$ cat src/rtl/alu_if.sv
// ALU operand/control bus. The BIST drives operands as master and the
// combinational ALU answers as slave.
interface alu_if;
  logic [31:0] alu_a;
  logic [31:0] alu_b;
  logic [3:0]  alu_control;
  logic [31:0] alu_result;
  logic        alu_zero;

  modport master (output alu_a, alu_b, alu_control, input alu_result, alu_zero);
  modport slave  (input alu_a, alu_b, alu_control, output alu_result, alu_zero);
endinterface

$ cat src/rtl/alu_bist.sv
// ALU built-in self-test: walks a fixed vector table over the ALU bus,
// spending one settle cycle and one check cycle per vector.
module alu_bist #(
  parameter bit STOP_ON_FAIL = 1'b0,
  parameter bit CHECK_ZERO   = 1'b1
) (
  input  logic        clk,
  input  logic        rst,
  input  logic        start,
  alu_if.master       alu,
  output logic        busy,
  output logic        done,
  output logic        pass,
  output logic [3:0]  fail_count,
  output logic [3:0]  fail_index,
  output logic [31:0] fail_result
);
  localparam logic [3:0] NUM_VEC = 4'd11;
  localparam logic [3:0] LAST    = NUM_VEC - 4'd1;

  localparam logic [1:0] S_IDLE  = 2'd0;
  localparam logic [1:0] S_DRIVE = 2'd1;
  localparam logic [1:0] S_CHECK = 2'd2;
  localparam logic [1:0] S_DONE  = 2'd3;

  localparam logic [3:0] OP_AND  = 4'b0000;
  localparam logic [3:0] OP_OR   = 4'b0001;
  localparam logic [3:0] OP_ADD  = 4'b0010;
  localparam logic [3:0] OP_XOR  = 4'b0011;
  localparam logic [3:0] OP_SLL  = 4'b0100;
  localparam logic [3:0] OP_SRL  = 4'b0101;
  localparam logic [3:0] OP_SUB  = 4'b0110;
  localparam logic [3:0] OP_SLT  = 4'b0111;
  localparam logic [3:0] OP_SLTU = 4'b1000;
  localparam logic [3:0] OP_SRA  = 4'b1101;

  typedef struct packed {
    logic [3:0]  op;
    logic [31:0] a;
    logic [31:0] b;
    logic [31:0] res;
    logic        zero;
  } vec_t;

  function automatic vec_t vec_rom(input logic [3:0] i);
    vec_t v;
    v = '0;
    case (i)
      4'd0:  v = '{OP_ADD,  32'd10,        32'd5,        32'd15,        1'b0};
      4'd1:  v = '{OP_SUB,  32'd10,        32'd5,        32'd5,         1'b0};
      4'd2:  v = '{OP_AND,  32'hF0F0F0F0,  32'h0F0F0F0F, 32'h00000000,  1'b1};
      4'd3:  v = '{OP_OR,   32'hF0F00000,  32'h00000F0F, 32'hF0F00F0F,  1'b0};
      4'd4:  v = '{OP_XOR,  32'hFF00FF00,  32'h00FF00FF, 32'hFFFFFFFF,  1'b0};
      4'd5:  v = '{OP_SLL,  32'h00000001,  32'h00000005, 32'h00000020,  1'b0};
      4'd6:  v = '{OP_SRL,  32'h00000020,  32'h00000005, 32'h00000001,  1'b0};
      4'd7:  v = '{OP_SRA,  32'hFFFFFFE0,  32'h00000005, 32'hFFFFFFFF,  1'b0};
      4'd8:  v = '{OP_SLT,  32'hFFFFFFFF,  32'h00000005, 32'h00000001,  1'b0};
      4'd9:  v = '{OP_SLTU, 32'h00000001,  32'hFFFFFFFF, 32'h00000001,  1'b0};
      4'd10: v = '{OP_SUB,  32'h00000005,  32'h00000005, 32'h00000000,  1'b1};
      default: v = '0;
    endcase
    return v;
  endfunction

  logic [1:0] state;
  logic [3:0] idx;
  vec_t       cur, nxt, first;
  logic       mis;

  always_comb begin
    cur   = vec_rom(idx);
    nxt   = vec_rom(idx + 4'd1);
    first = vec_rom(4'd0);
    mis   = (alu.alu_result != cur.res) || (CHECK_ZERO && (alu.alu_zero != cur.zero));
  end

  always_ff @(posedge clk or posedge rst) begin
    if (rst) begin
      state           <= S_IDLE;
      idx             <= '0;
      alu.alu_a       <= '0;
      alu.alu_b       <= '0;
      alu.alu_control <= '0;
      busy            <= 1'b0;
      done            <= 1'b0;
      pass            <= 1'b0;
      fail_count      <= '0;
      fail_index      <= 4'hF;
      fail_result     <= '0;
    end else begin
      case (state)
        S_IDLE, S_DONE: begin
          // DONE accepts start exactly like IDLE, so a restart wipes the last run
          if (start) begin
            state           <= S_DRIVE;
            idx             <= '0;
            alu.alu_a       <= first.a;
            alu.alu_b       <= first.b;
            alu.alu_control <= first.op;
            busy            <= 1'b1;
            done            <= 1'b0;
            pass            <= 1'b0;
            fail_count      <= '0;
            fail_index      <= 4'hF;
            fail_result     <= '0;
          end
        end
        S_DRIVE: state <= S_CHECK;
        S_CHECK: begin
          if (mis) begin
            if (fail_count != 4'hF) fail_count <= fail_count + 4'd1;
            // count never wraps, so zero means no earlier failure in this run
            if (fail_count == 4'd0) begin
              fail_index  <= idx;
              fail_result <= alu.alu_result;
            end
          end
          if (idx == LAST || (mis && STOP_ON_FAIL)) begin
            state <= S_DONE;
            busy  <= 1'b0;
            done  <= 1'b1;
            pass  <= (fail_count == 4'd0) && !mis;
          end else begin
            state           <= S_DRIVE;
            idx             <= idx + 4'd1;
            alu.alu_a       <= nxt.a;
            alu.alu_b       <= nxt.b;
            alu.alu_control <= nxt.op;
          end
        end
        default: state <= S_IDLE;
      endcase
    end
  end
endmodule

$ cat src/flat_wrapper.sv
// flat-port wrapper written by rule: the top's interface ports become plain ports
module alu_bist_flat 
#(
  parameter bit STOP_ON_FAIL = 1'b0,
  parameter bit CHECK_ZERO   = 1'b1
)
  (clk, rst, start, busy, done, pass, fail_count, fail_index, fail_result, alu_alu_a, alu_alu_b, alu_alu_control, alu_alu_result, alu_alu_zero);
  alu_if alu_i ();
  input  logic clk;
  input  logic rst;
  input  logic start;
  output logic busy;
  output logic done;
  output logic pass;
  output logic [3:0] fail_count;
  output logic [3:0] fail_index;
  output logic [31:0] fail_result;
  output wire logic [$bits(alu_i.alu_a)-1:0] alu_alu_a;
  output wire logic [$bits(alu_i.alu_b)-1:0] alu_alu_b;
  output wire logic [$bits(alu_i.alu_control)-1:0] alu_alu_control;
  input wire logic [$bits(alu_i.alu_result)-1:0] alu_alu_result;
  input wire logic [$bits(alu_i.alu_zero)-1:0] alu_alu_zero;
  assign alu_alu_a = alu_i.alu_a;
  assign alu_alu_b = alu_i.alu_b;
  assign alu_alu_control = alu_i.alu_control;
  assign alu_i.alu_result = alu_alu_result;
  assign alu_i.alu_zero = alu_alu_zero;
  alu_bist #(.STOP_ON_FAIL(STOP_ON_FAIL), .CHECK_ZERO(CHECK_ZERO)) u_core (.clk(clk), .rst(rst), .start(start), .alu(alu_i), .busy(busy), .done(done), .pass(pass), .fail_count(fail_count), .fail_index(fail_index), .fail_result(fail_result));
endmodule
$ cat config.mk
export PLATFORM = ihp-sg13g2
export DESIGN_NAME = alu_bist_flat
export DESIGN_NICKNAME = d
export VERILOG_FILES = /design/src/rtl/alu_if.sv /design/src/rtl/alu_bist.sv /design/src/flat_wrapper.sv
export SDC_FILE = /design/constraint.sdc
export NUM_CORES = 1
export LEC_CHECK = 0
export ABC_AREA = 1
export ABC_CLOCK_PERIOD_IN_PS = 4200
export BUFFER_PORTS_ARGS = -buffer_cell sg13g2_buf_2
export CAP_MARGIN = 10
export CORE_MARGIN = 35
export CORE_UTILIZATION = 50
export DETAILED_ROUTE_END_ITERATION = 7
export PLACE_DENSITY = 0.79
export SLEW_MARGIN = 20
export SYNTH_ARGS = -nofsm -noshare
export SYNTH_HDL_FRONTEND = slang
export SYNTH_SLANG_ARGS = --single-unit
$ cat constraint.sdc
create_clock -name clk -period 4.2 [get_ports clk]
set_input_delay 0.84 -clock clk [delete_from_list [all_inputs] [get_ports clk]]
set_output_delay 0.84 -clock clk [all_outputs]
set_load 0.01 [all_outputs]
==> flow_metrics.py, run 1 <==
metrics = {
    "flow_run": {
        "max_cap_viol_count": 0,
    },
    "hold_path": {
        "holdCritPathClass": "flip-flop to flip-flop",
        "min_from": "u_core.fail_result[7]",
    },
    "drt": {
        "viasPerCell": 5.45,
        "wl_per_cell_um": 27.6,
        "ant_nets": 0,
        "num_vias": 3719,
        "dr.first_iter.drc_count": 153,
        "drc": 0,
        "dr.pass1.iters": 4,
        "wl_um": 18800,
    },
    "setup_path": {
        "required_ns": 4.41,
        "cp-end-kind": "flip-flop",
        "cp.arrival_ns": 2.19,
        "cp_max_fo": 8,
        "setup.worst_path.start_class": "primary input",
        "path_class": "primary input to flip-flop",
        "timing.rr.start": "u_core.idx[1]",
        "crit_start": "alu_alu_result[21]",
    },
    "clock_tree": {
        "ctsResizeCount": 0,
        "clock_sinks": 71,
        "cts_tree": "built",
        "cts_buffers": 17,
        "htreeDepth": 4,
        "cts_root_buffer": "buf_4",
        "insertion_delay_ns": 0.34,
        "clockBufferDepth": 2,
        "cts_setup_buffers": 0,
        "clk_transition_reported_paths_ns": 0.03,
        "holdBufCountCts": 0,
    },
    "grt": {
        "grtUsageTotal": 0.0684,
        "grt_busiest_layer": "Metal2",
        "grt_max_degree": 17,
        "grt_pass1_wl_um": 27700,
        "use_metal4": 0,
        "grt_remaining_overflow": 0,
        "grt_pass1_vias": 3880,
        "antenna_found_initial": 0,
        "metal3_usage": 0.107,
        "metal2_usage": 0.174,
    },
    "finish": {
        "fin_nets": 711,
        "n_antenna_cell": 0,
        "fillCellCount": 765,
        "drive_gt1_frac": 0.296,
        "syn_to_final_growth_pct": 19.3,
        "multi_input_area_sq_mm": 0.00293,
        "regArea_sq_mm": 0.00348,
    },
    "sta": {
        "rsz0062_at_grt": "false",
        "fanout_violations": 1,
        "finalHoldViolCount": 0,
        "tightest_slew_ns": 0.248,
        "timing.final.ws_setup_ns": 2.22,
        "finClkSkew_ns": 0.00966,
        "fin_crit_sh": 0.471,
        "finalSetupTns_ns": 0,
        "finalCriticalPeriod_ns": 1.98,
        "timing.fmax_mhz": 505,
        "slew_headroom": 0.901,
        "finalMaxSlewViolations": 0,
        "finalSetupViolations": 0,
    },
    "logic_synthesis": {
        "syn_area_per_cell_sq_um": 13.8,
        "synth_largest_area_cell": "dfrbpq_1",
        "seq_area_frac_synth": 0.472,
        "synth-compound-area-share": 0.0457,
        "synth_cell_types": 29,
        "synthSimpleGateAreaFrac": 0.337,
        "synth_comb_area_leader": "simple AND/OR/NAND/NOR gates",
        "synthTopCellsByArea": "dfrbpq_1, nand2_1, nand3_1",
        "syn_area_sq_mm": 0.00737,
        "synth_top_area_share": 0.472,
        "ys_ff_latch": 71,
        "yosysMostFrequentCell": "nand2_1",
        "syn_inst": 536,
        "ys.flop_type": "dfrbpq_1",
        "yosysWarnings": 1,
        "synth.mux.area_fraction": 0,
        "synthTopCellsByCount": "nand2_1, dfrbpq_1, nand3_1",
        "synth_nets": 572,
        "synth_xor_area_frac": 0.0138,
    },
    "placement": {
        "dp_hpwl_um": 15900,
        "place_ws_ns": 1.91,
        "port_buffers": 146,
        "gp_congestion": 0.575,
    },
    "die": {
        "fp.dieH_um": 191,
        "core_area_sq_mm": 0.0142,
        "pin_count": 147,
        "die_w_um": 191,
        "rows": 31,
        "initial_utilization": 0.520,
        "die_area_sq_mm": 0.0366,
        "taps": 0,
    },
    "status": {
        "violations": "max-fanout violations",
        "status": "complete, but fails checks",
    },
    "pwr": {
        "power_leakage_uw": 0.388,
        "ir_worst_vdd_uv": 4860,
        "p_per_area_mw_per_mm2": 327,
    },
}
-- sequential cells by signal, summed over array words and instances, names as in the netlist, 2 cells and up --
signal                  count
u_core.alu.alu_b            7
u_core.alu.alu_a           11
u_core.fail_result         32
u_core.fail_index           4
u_core.idx                  4
u_core.fail_count           4
u_core.state                2
u_core.alu.alu_control      4
-- stage by stage --
stage	power (uW)	cell area, sq um	util	cells	hold WS, ns
after global routing	3050	8800	0.621	682	0.303
after global placement	2390	8360	0.589	656	0.276
after CTS	2910	8800	0.621	682	0.290
after detailed placement	2420	8360	0.589	656	0.279
after floorplan	2010	7370	-	536	0.265
final	2880	8800	0.621	682	0.287
-- per-layer routing --
layer	wire length, um	up-vias
Metal4	409	3
Metal1	-	1969
Metal3	7960	51
Metal2	10400	1696
Metal5	37	-
-- area by class of cell --
class,count,share of cell area
multi-input combinational,340,0.333
timing repair buffer,186,0.184
clock buffer,17,0.0446
inverter,59,0.0382
clock inverter,9,0.00557
sequential,71,0.395
-- where the power goes --
| group | internal [uW] | switching, uW | total (uW) |
|---|---|---|---|
| registers | 1290 | 129 | 1420 |
| logic | 402 | 571 | 973 |
| clock network | 293 | 189 | 483 |
-- final timing paths --
check | to | slack [ns] | cells past startpoint
min in group asynchronous | u_core.alu.alu_a[30] | 0.87 | 2
max in group asynchronous | u_core.fail_result[29] | 2.56 | 5
hold / removal | u_core.fail_result[7] | 0.29 | 2
hold reg to reg | u_core.fail_result[7] | 0.29 | 2
setup reg to reg | u_core.fail_count[3] | 2.41 | 16
setup / recovery | u_core.fail_count[3] | 2.22 | 17
-- cell usage in the layout (no fill, tap or decap), drive strengths merged, types with 3 or more instances in the layout --
cell type    n
nand2      148
a22oi        8
nor2b       22
dfrbpq      71
a21o         4
nand3       56
a21oi       10
buf        203
nor2        54
nand2b       3
inv         68
xnor2        7
nor3        11
o21ai       12
-- kinds of logic after synthesis --
kind of cell / Yosys count
and+or+nand+nor: 299
buffers and inverters: 125
DFF: 71
AOI/OAI and AO/OA: 34
xor gates and xnor gates: 7
-- critical path, cell delays in order --
cell,delay [ns]
buf_2,0.06
inv_1,0.05
nand2_1,0.07
nor2_1,0.07
nand2_1,0.07
nor2_1,0.07
nand2_1,0.05
nand2_1,0.04
nand2_1,0.05
nor2b_1,0.08
nand2_2,0.10
buf_1,0.14
buf_1,0.15
buf_1,0.16
nand2_1,0.10
nand2_1,0.06
nand2_1,0.04
(Power assumes the default switching activity.)
==> inputs of run 2 (changes only) <==
--- a/config.mk
+++ b/config.mk
@@ -5,12 +5,12 @@
 export SDC_FILE = /design/constraint.sdc
 export NUM_CORES = 1
 export LEC_CHECK = 0
-export ABC_AREA = 1
-export ABC_CLOCK_PERIOD_IN_PS = 4200
+export ABC_AREA = 0
+export ABC_CLOCK_PERIOD_IN_PS = 1750
 export BUFFER_PORTS_ARGS = -buffer_cell sg13g2_buf_2
 export CAP_MARGIN = 10
 export CORE_MARGIN = 35
-export CORE_UTILIZATION = 50
+export CORE_UTILIZATION = 47
 export DETAILED_ROUTE_END_ITERATION = 7
 export PLACE_DENSITY = 0.79
 export SLEW_MARGIN = 20
==> constraint.sdc (replaced) <==
create_clock -name clk -period 1.75 [get_ports clk]
set_input_delay 0.35 -clock clk [delete_from_list [all_inputs] [get_ports clk]]
set_output_delay 0.35 -clock clk [all_outputs]
set_load 0.01 [all_outputs]
==> flow_metrics.py, run 2 <==
metrics = {
    "setup_path": {
        "required_ns": 1.97,
        "r2r_setup_slack_ns": 0.09,
        "crit_start": "u_core.idx[0]",
        "cp-end-kind": "flip-flop",
        "cp_cell_sequence": "nand2b_2, nand3_1, or3_1, a221oi_1, nand3_1, nand2b_2, buf_4, mux2_1",
        "cp_slowest_cell": "dfrbpq_2",
        "critPathMaxStageDelay_ns": 0.23,
        "setup.worst_path.start_class": "flip-flop",
        "path_class": "flip-flop to flip-flop",
        "cp_num_buf_inv": 1,
        "crit_family": "simple AND/OR/NAND/NOR gates",
        "cp_max_fo": 8,
        "cp.arrival_ns": 1.88,
        "timing.rr.start": "u_core.idx[0]",
    },
    "logic_synthesis": {
        "synthSimpleGateAreaFrac": 0.182,
        "synth_largest_area_cell": "dfrbpq_1",
        "yosysWarnings": 1,
        "ys_ff_latch": 71,
        "synth_comb_area_leader": "simple AND/OR/NAND/NOR gates",
        "syn_inst": 409,
        "yosysMostFrequentCell": "dfrbpq_1",
        "synth_cell_types": 30,
        "synth_xor_area_frac": 0.0167,
        "synth.mux.area_fraction": 0.102,
        "seq_area_frac_synth": 0.500,
        "syn_area_sq_mm": 0.00696,
        "synthTopCellsByCount": "dfrbpq_1, buf_1, mux2_1",
        "synth_top_area_share": 0.500,
        "synthTopCellsByArea": "dfrbpq_1, mux2_1, buf_1",
        "synth_nets": 445,
        "syn_area_per_cell_sq_um": 17.0,
        "synth-compound-area-share": 0.0995,
        "ys.flop_type": "dfrbpq_1",
    },
    "drt": {
        "route.metal4.wl_um": 265,
        "route.layer.metal2.wl_um": 10400,
        "drc": 0,
        "dr.first_iter.drc_count": 134,
        "num_vias": 3304,
        "wl_per_cell_um": 30.7,
        "viasPerCell": 5.70,
        "wl_um": 17800,
        "wl_metal3_um": 7130,
        "highest_layer": "Metal4",
        "dr.pass1.iters": 4,
        "ant_nets": 0,
    },
    "finish": {
        "syn_to_final_growth_pct": 24.0,
        "final_cell_mix": "buf_2, dfrbpq_1, buf_1",
        "largest_register_ffs": 32,
        "n_antenna_cell": 0,
        "regMostFlops": "u_core.fail_result",
        "multi_input_area_sq_mm": 0.00278,
        "largestRegisters": "u_core.fail_result x32, u_core.alu.alu_a x11, u_core.alu.alu_b x7",
        "fillCellCount": 758,
        "layout_commonest_cell": "buf_2",
        "regArea_sq_mm": 0.00348,
        "drive_gt1_frac": 0.312,
        "fin_nets": 609,
    },
    "sta": {
        "fanout_violations": 1,
        "tightest_slew_ns": 0.310,
        "timing.fmax_mhz": 603,
        "slew_headroom": 0.877,
        "finalHoldViolCount": 0,
        "finalMaxSlewViolations": 0,
        "rsz0062_at_grt": "true",
        "timing.final.ws_setup_ns": 0.0906,
        "finalSetupViolations": 0,
        "holdWs_ns": 0.232,
        "finClkSkew_ns": 0.00550,
        "finalCriticalPeriod_ns": 1.66,
        "fin_crit_sh": 0.948,
    },
    "grt": {
        "grt_pass1_vias": 3295,
        "antenna_found_initial": 0,
        "grt_pass1_wl_um": 25200,
        "grtUsageTotal": 0.0630,
        "grt_max_degree": 17,
        "grt_remaining_overflow": 0,
    },
    "placement": {
        "dp_hpwl_um": 15000,
        "place_ws_ns": -0.216,
        "port_buffers": 146,
        "gp_congestion": 0.563,
    },
    "die": {
        "fp.dieH_um": 192,
        "core_area_sq_mm": 0.0142,
        "initial_utilization": 0.489,
        "taps": 0,
        "pin_count": 147,
        "die_w_um": 192,
        "die_area_sq_mm": 0.0368,
        "rows": 31,
    },
    "clock_tree": {
        "cts_buffers": 17,
        "clk_transition_reported_paths_ns": 0.03,
        "htreeDepth": 4,
        "clock_sinks": 71,
        "cts_root_buffer": "buf_4",
        "cts_tree": "built",
        "clockBufferDepth": 2,
        "insertion_delay_ns": 0.34,
    },
    "flow_run": {
        "max_cap_viol_count": 0,
    },
    "status": {
        "status": "complete, but fails checks",
        "violations": "max-fanout violations",
    },
    "hold_path": {
        "holdCritPathClass": "primary input to flip-flop",
        "min_from": "start",
    },
    "pwr": {
        "p_per_area_mw_per_mm2": 893,
        "ir_worst_vdd_uv": 15100,
        "power_leakage_uw": 0.406,
    },
}
run 2: cell count changes in the layout (fill, tap and decap cells not counted), moves of 8 or more:
cell     change
nand2_1     -93
nor2_1      -35
mux2_1      +39
o21ai_1     +22
nor4_1       +9
inv_1       -39
and2_1      +37
nand3_1     -46
nor2b_1     -17
nand2_2     -26
a21oi_1      +8
buf_1       +15
run 2: layout make-up:
type | instances | share of cell area
Clock inverter | 9 | 0.00567
Timing Repair Buffer | 211 | 0.214
Multi-Input combinational cell | 257 | 0.322
Sequential cell | 71 | 0.403
Inverter | 15 | 0.00967
Clock buffer | 17 | 0.0454
run 2: worst paths after layout:
| check | end | depth (start not counted) |
|---|---|---|
| worst max register to register | u_core.fail_result[16] | 8 |
| worst min-delay path | u_core.state[0] | 2 |
| worst min register to register | u_core.alu.alu_a[4] | 2 |
| min in group asynchronous | u_core.fail_result[7] | 3 |
| max in group asynchronous | u_core.fail_result[18] | 4 |
| worst max-delay path | u_core.fail_result[16] | 8 |
run 2: logic make-up (layout without fill, tap and decap cells):
family                 after synthesis  in the layout
AND/OR/NAND/NOR                    140            140
multiplexers                        39             39
XOR/XNOR                             8              8
flip-flops                          71             71
AO/OA/AOI/OAI                       70             70
buffers and inverters               81            252
run 2: timing repair:
| item | in CTS | in global routing |
|---|---|---|
| setup endpoints to repair | 0 | 35 |
| setup buffers | 0 | 3 |
| hold buffers | 0 | 0 |
| gates resized for setup | 0 | 5 |
run 2: stage by stage:
stage | total power (uW) | TNS (ns) | area [sq um] | cells | util
finish | 7710 | 0 | 8630 | 580 | 0.607
global route | 8140 | -0.0676 | 8630 | 580 | 0.607
CTS | 7770 | 0 | 8600 | 577 | 0.604
detailed placement | 6610 | -6.73 | 8160 | 551 | 0.573
global placement | 6510 | -2.40 | 8160 | 551 | 0.573
floorplan | 5560 | 0 | 6960 | 409 | -
run 2: where the power goes:
part | switching, uW | total (uW) | internal (uW)
registers | 284 | 3450 | 3160
clock network | 447 | 1150 | 704
logic | 1570 | 3120 | 1550
total | 2300 | 7710 | 5410
run 2: layer usage:
layer,vias up,track usage
Metal5,-,0
Metal4,0,0.000952
Metal3,52,0.0904
Metal1,1744,-
Metal2,1508,0.169
run 2: worst reg2reg max path: stages (launching register included):
cell	delay, ns
dfrbpq_2	0.23
nand2b_2	0.14
nand3_1	0.16
or3_1	0.20
a221oi_1	0.17
nand3_1	0.17
nand2b_2	0.14
buf_4	0.16
mux2_1	0.17
==> inputs of run 3 (changes only) <==
--- a/config.mk
+++ b/config.mk
@@ -11,6 +11,7 @@
 export CAP_MARGIN = 10
 export CORE_MARGIN = 35
 export CORE_UTILIZATION = 47
+export CTS_BUF_LIST = sg13g2_buf_8
 export DETAILED_ROUTE_END_ITERATION = 7
 export PLACE_DENSITY = 0.79
 export SLEW_MARGIN = 20
==> flow_metrics.py, run 3 (same netlist as run 2, synthesis figures left out) <==
metrics = {
    "setup_path": {
        "r2r_cells": 8,
        "required_ns": 1.86,
        "path_class": "flip-flop to flip-flop",
        "r2r_end": "u_core.fail_result[16]",
        "cp-end-kind": "flip-flop",
        "cp_max_fo": 8,
        "setup.worst_path.start_class": "flip-flop",
        "timing.rr.start": "u_core.idx[0]",
        "r2r_setup_slack_ns": 0.09,
        "cp.arrival_ns": 1.77,
    },
    "placement": {
        "dpl_cell_area_sq_mm": 0.00816,
        "port_buffers": 146,
        "dp_hpwl_um": 15000,
        "gp_congestion": 0.563,
    },
    "hold_path": {
        "hold_depth": 2,
        "holdPathEnd": "u_core.alu.alu_a[4]",
        "holdCritPathClass": "flip-flop to flip-flop",
        "min_from": "u_core.alu.alu_a[4]",
    },
    "drt": {
        "route.layer.metal2.wl_um": 10400,
        "dr.first_iter.drc_count": 135,
        "dr.pass1.iters": 4,
        "num_vias": 3303,
        "wl_per_cell_um": 30.7,
        "wl_um": 17800,
        "drc": 0,
        "viasPerCell": 5.69,
        "route.metal4.wl_um": 360,
        "wl_metal3_um": 7090,
        "ant_nets": 0,
    },
    "finish": {
        "largest_register_ffs": 32,
        "layout_commonest_cell": "buf_2",
        "fillCellCount": 756,
        "largestRegisters": "u_core.fail_result x32, u_core.alu.alu_a x11, u_core.alu.alu_b x7",
        "drive_gt1_frac": 0.314,
        "fin_area_sq_mm": 0.00865,
        "regMostFlops": "u_core.fail_result",
        "syn_to_final_growth_pct": 24.3,
        "fin_util": 0.608,
        "fin_nets": 609,
        "final_cell_mix": "buf_2, dfrbpq_1, buf_1",
        "n_antenna_cell": 0,
    },
    "pwr": {
        "ir_worst_vdd_uv": 15000,
        "power_frac_seq": 0.446,
        "clock_power_share": 0.151,
        "internal_power_uw": 5430,
        "power_leakage_uw": 0.405,
        "p_per_area_mw_per_mm2": 893,
        "swShare": 0.297,
        "p_sw_uw": 2300,
        "comb_power_share": 0.403,
    },
    "grt": {
        "grt_max_degree": 17,
        "grt_pass1_vias": 3294,
        "grtUsageTotal": 0.0630,
        "antenna_found_initial": 0,
        "grt_pass1_wl_um": 25300,
        "grt_remaining_overflow": 0,
    },
    "die": {
        "die_w_um": 192,
        "die_area_sq_mm": 0.0368,
        "fp.dieH_um": 192,
        "initial_utilization": 0.489,
        "pin_count": 147,
        "taps": 0,
        "core_area_sq_mm": 0.0142,
        "rows": 31,
    },
    "clock_tree": {
        "htreeDepth": 4,
        "cts_tree": "built",
        "clock_sinks": 71,
        "cts_buffers": 17,
        "insertion_delay_ns": 0.23,
        "clockBufferDepth": 2,
        "cts_root_buffer": "buf_8",
        "clk_transition_reported_paths_ns": 0.03,
    },
    "status": {
        "status": "complete, but fails checks",
        "violations": "max-fanout violations",
    },
    "sta": {
        "finalHoldViolCount": 0,
        "finalMaxSlewViolations": 0,
        "finalSetupViolations": 0,
        "slew_headroom": 0.899,
        "tightest_slew_ns": 0.253,
        "rsz0062_at_grt": "true",
        "finalCriticalPeriod_ns": 1.66,
        "timing.fmax_mhz": 602,
        "fin_crit_sh": 0.948,
        "finalSetupTns_ns": 0,
        "fanout_violations": 1,
        "finClkSkew_ns": 0.00552,
    },
    "flow_run": {
        "max_cap_viol_count": 0,
    },
}
-- run 3: worst max-delay path, stage by stage, from the launching register on --
cell and delay, ns:
dfrbpq_2 0.23, nand2b_2 0.14, nand3_1 0.16, or3_1 0.20, a221oi_1 0.17, nand3_1 0.17, nand2b_2 0.14, buf_4 0.17
mux2_1 0.17
-- run 3: layer usage --
metal	share of wire	vias up	global-route usage
Metal1	-	1741	-
Metal2	0.58	1506	0.169
Metal3	0.40	56	0.0905
Metal4	0.020	0	0.000952
Metal5	0	-	0
-- run 3: metrics by stage --
stage,hold WS (ns),setup slack [ns],std cells,total power [uW]
2_1_floorplan,0.288,0.167,409,5560
3_3_place_gp,0.273,-0.0829,551,6510
3_5_place_dp,0.278,-0.216,551,6610
4_1_cts,0.287,0.0267,577,7790
5_1_grt,0.306,-0.0178,580,8160
6_report,0.282,0.0901,580,7730
-- run 3: what timing repair did --
item / 4_1_cts / 5_1_grt
endpoints found under the hold margin: 0 / 0
hold buffers: 0 / 0
setup endpoints to repair: 0 / 36
setup buffers: 0 / 3
gates resized for setup: 0 / 6
-- run 3: cell type report --
class                           instances  area (sq um)  share of cell area
Clock inverter                          9          49.0             0.00566
Timing Repair Buffer                  211          1850               0.213
Sequential cell                        71          3480               0.402
Multi-Input combinational cell        257          2790               0.323
Inverter                               15          83.5             0.00965
Clock buffer                           17           401              0.0463
-- run 3: power by group through the flow --
stage,Sequential [uW],Combinational [uW],Clock (uW)
after floorplan,3510,2040,0
after global placement,3450,3060,0
after detailed placement,3470,3140,0
after CTS,3450,3150,1190
after global routing,3510,3400,1250
final,3450,3120,1160
-- run 3: worst max path at each step --
stage                       startpoint  slack [ns]  cells after the start                endpoint
finish                   u_core.idx[0]        0.09                      8  u_core.fail_result[16]
global route             u_core.idx[0]       -0.02                      8  u_core.fail_result[18]
CTS                 alu_alu_result[11]        0.03                      9  u_core.fail_result[15]
detailed placement  alu_alu_result[11]       -0.22                      9  u_core.fail_result[15]
global placement    alu_alu_result[11]       -0.08                      9  u_core.fail_result[13]
floorplan           alu_alu_result[11]        0.17                      9    u_core.fail_index[0]
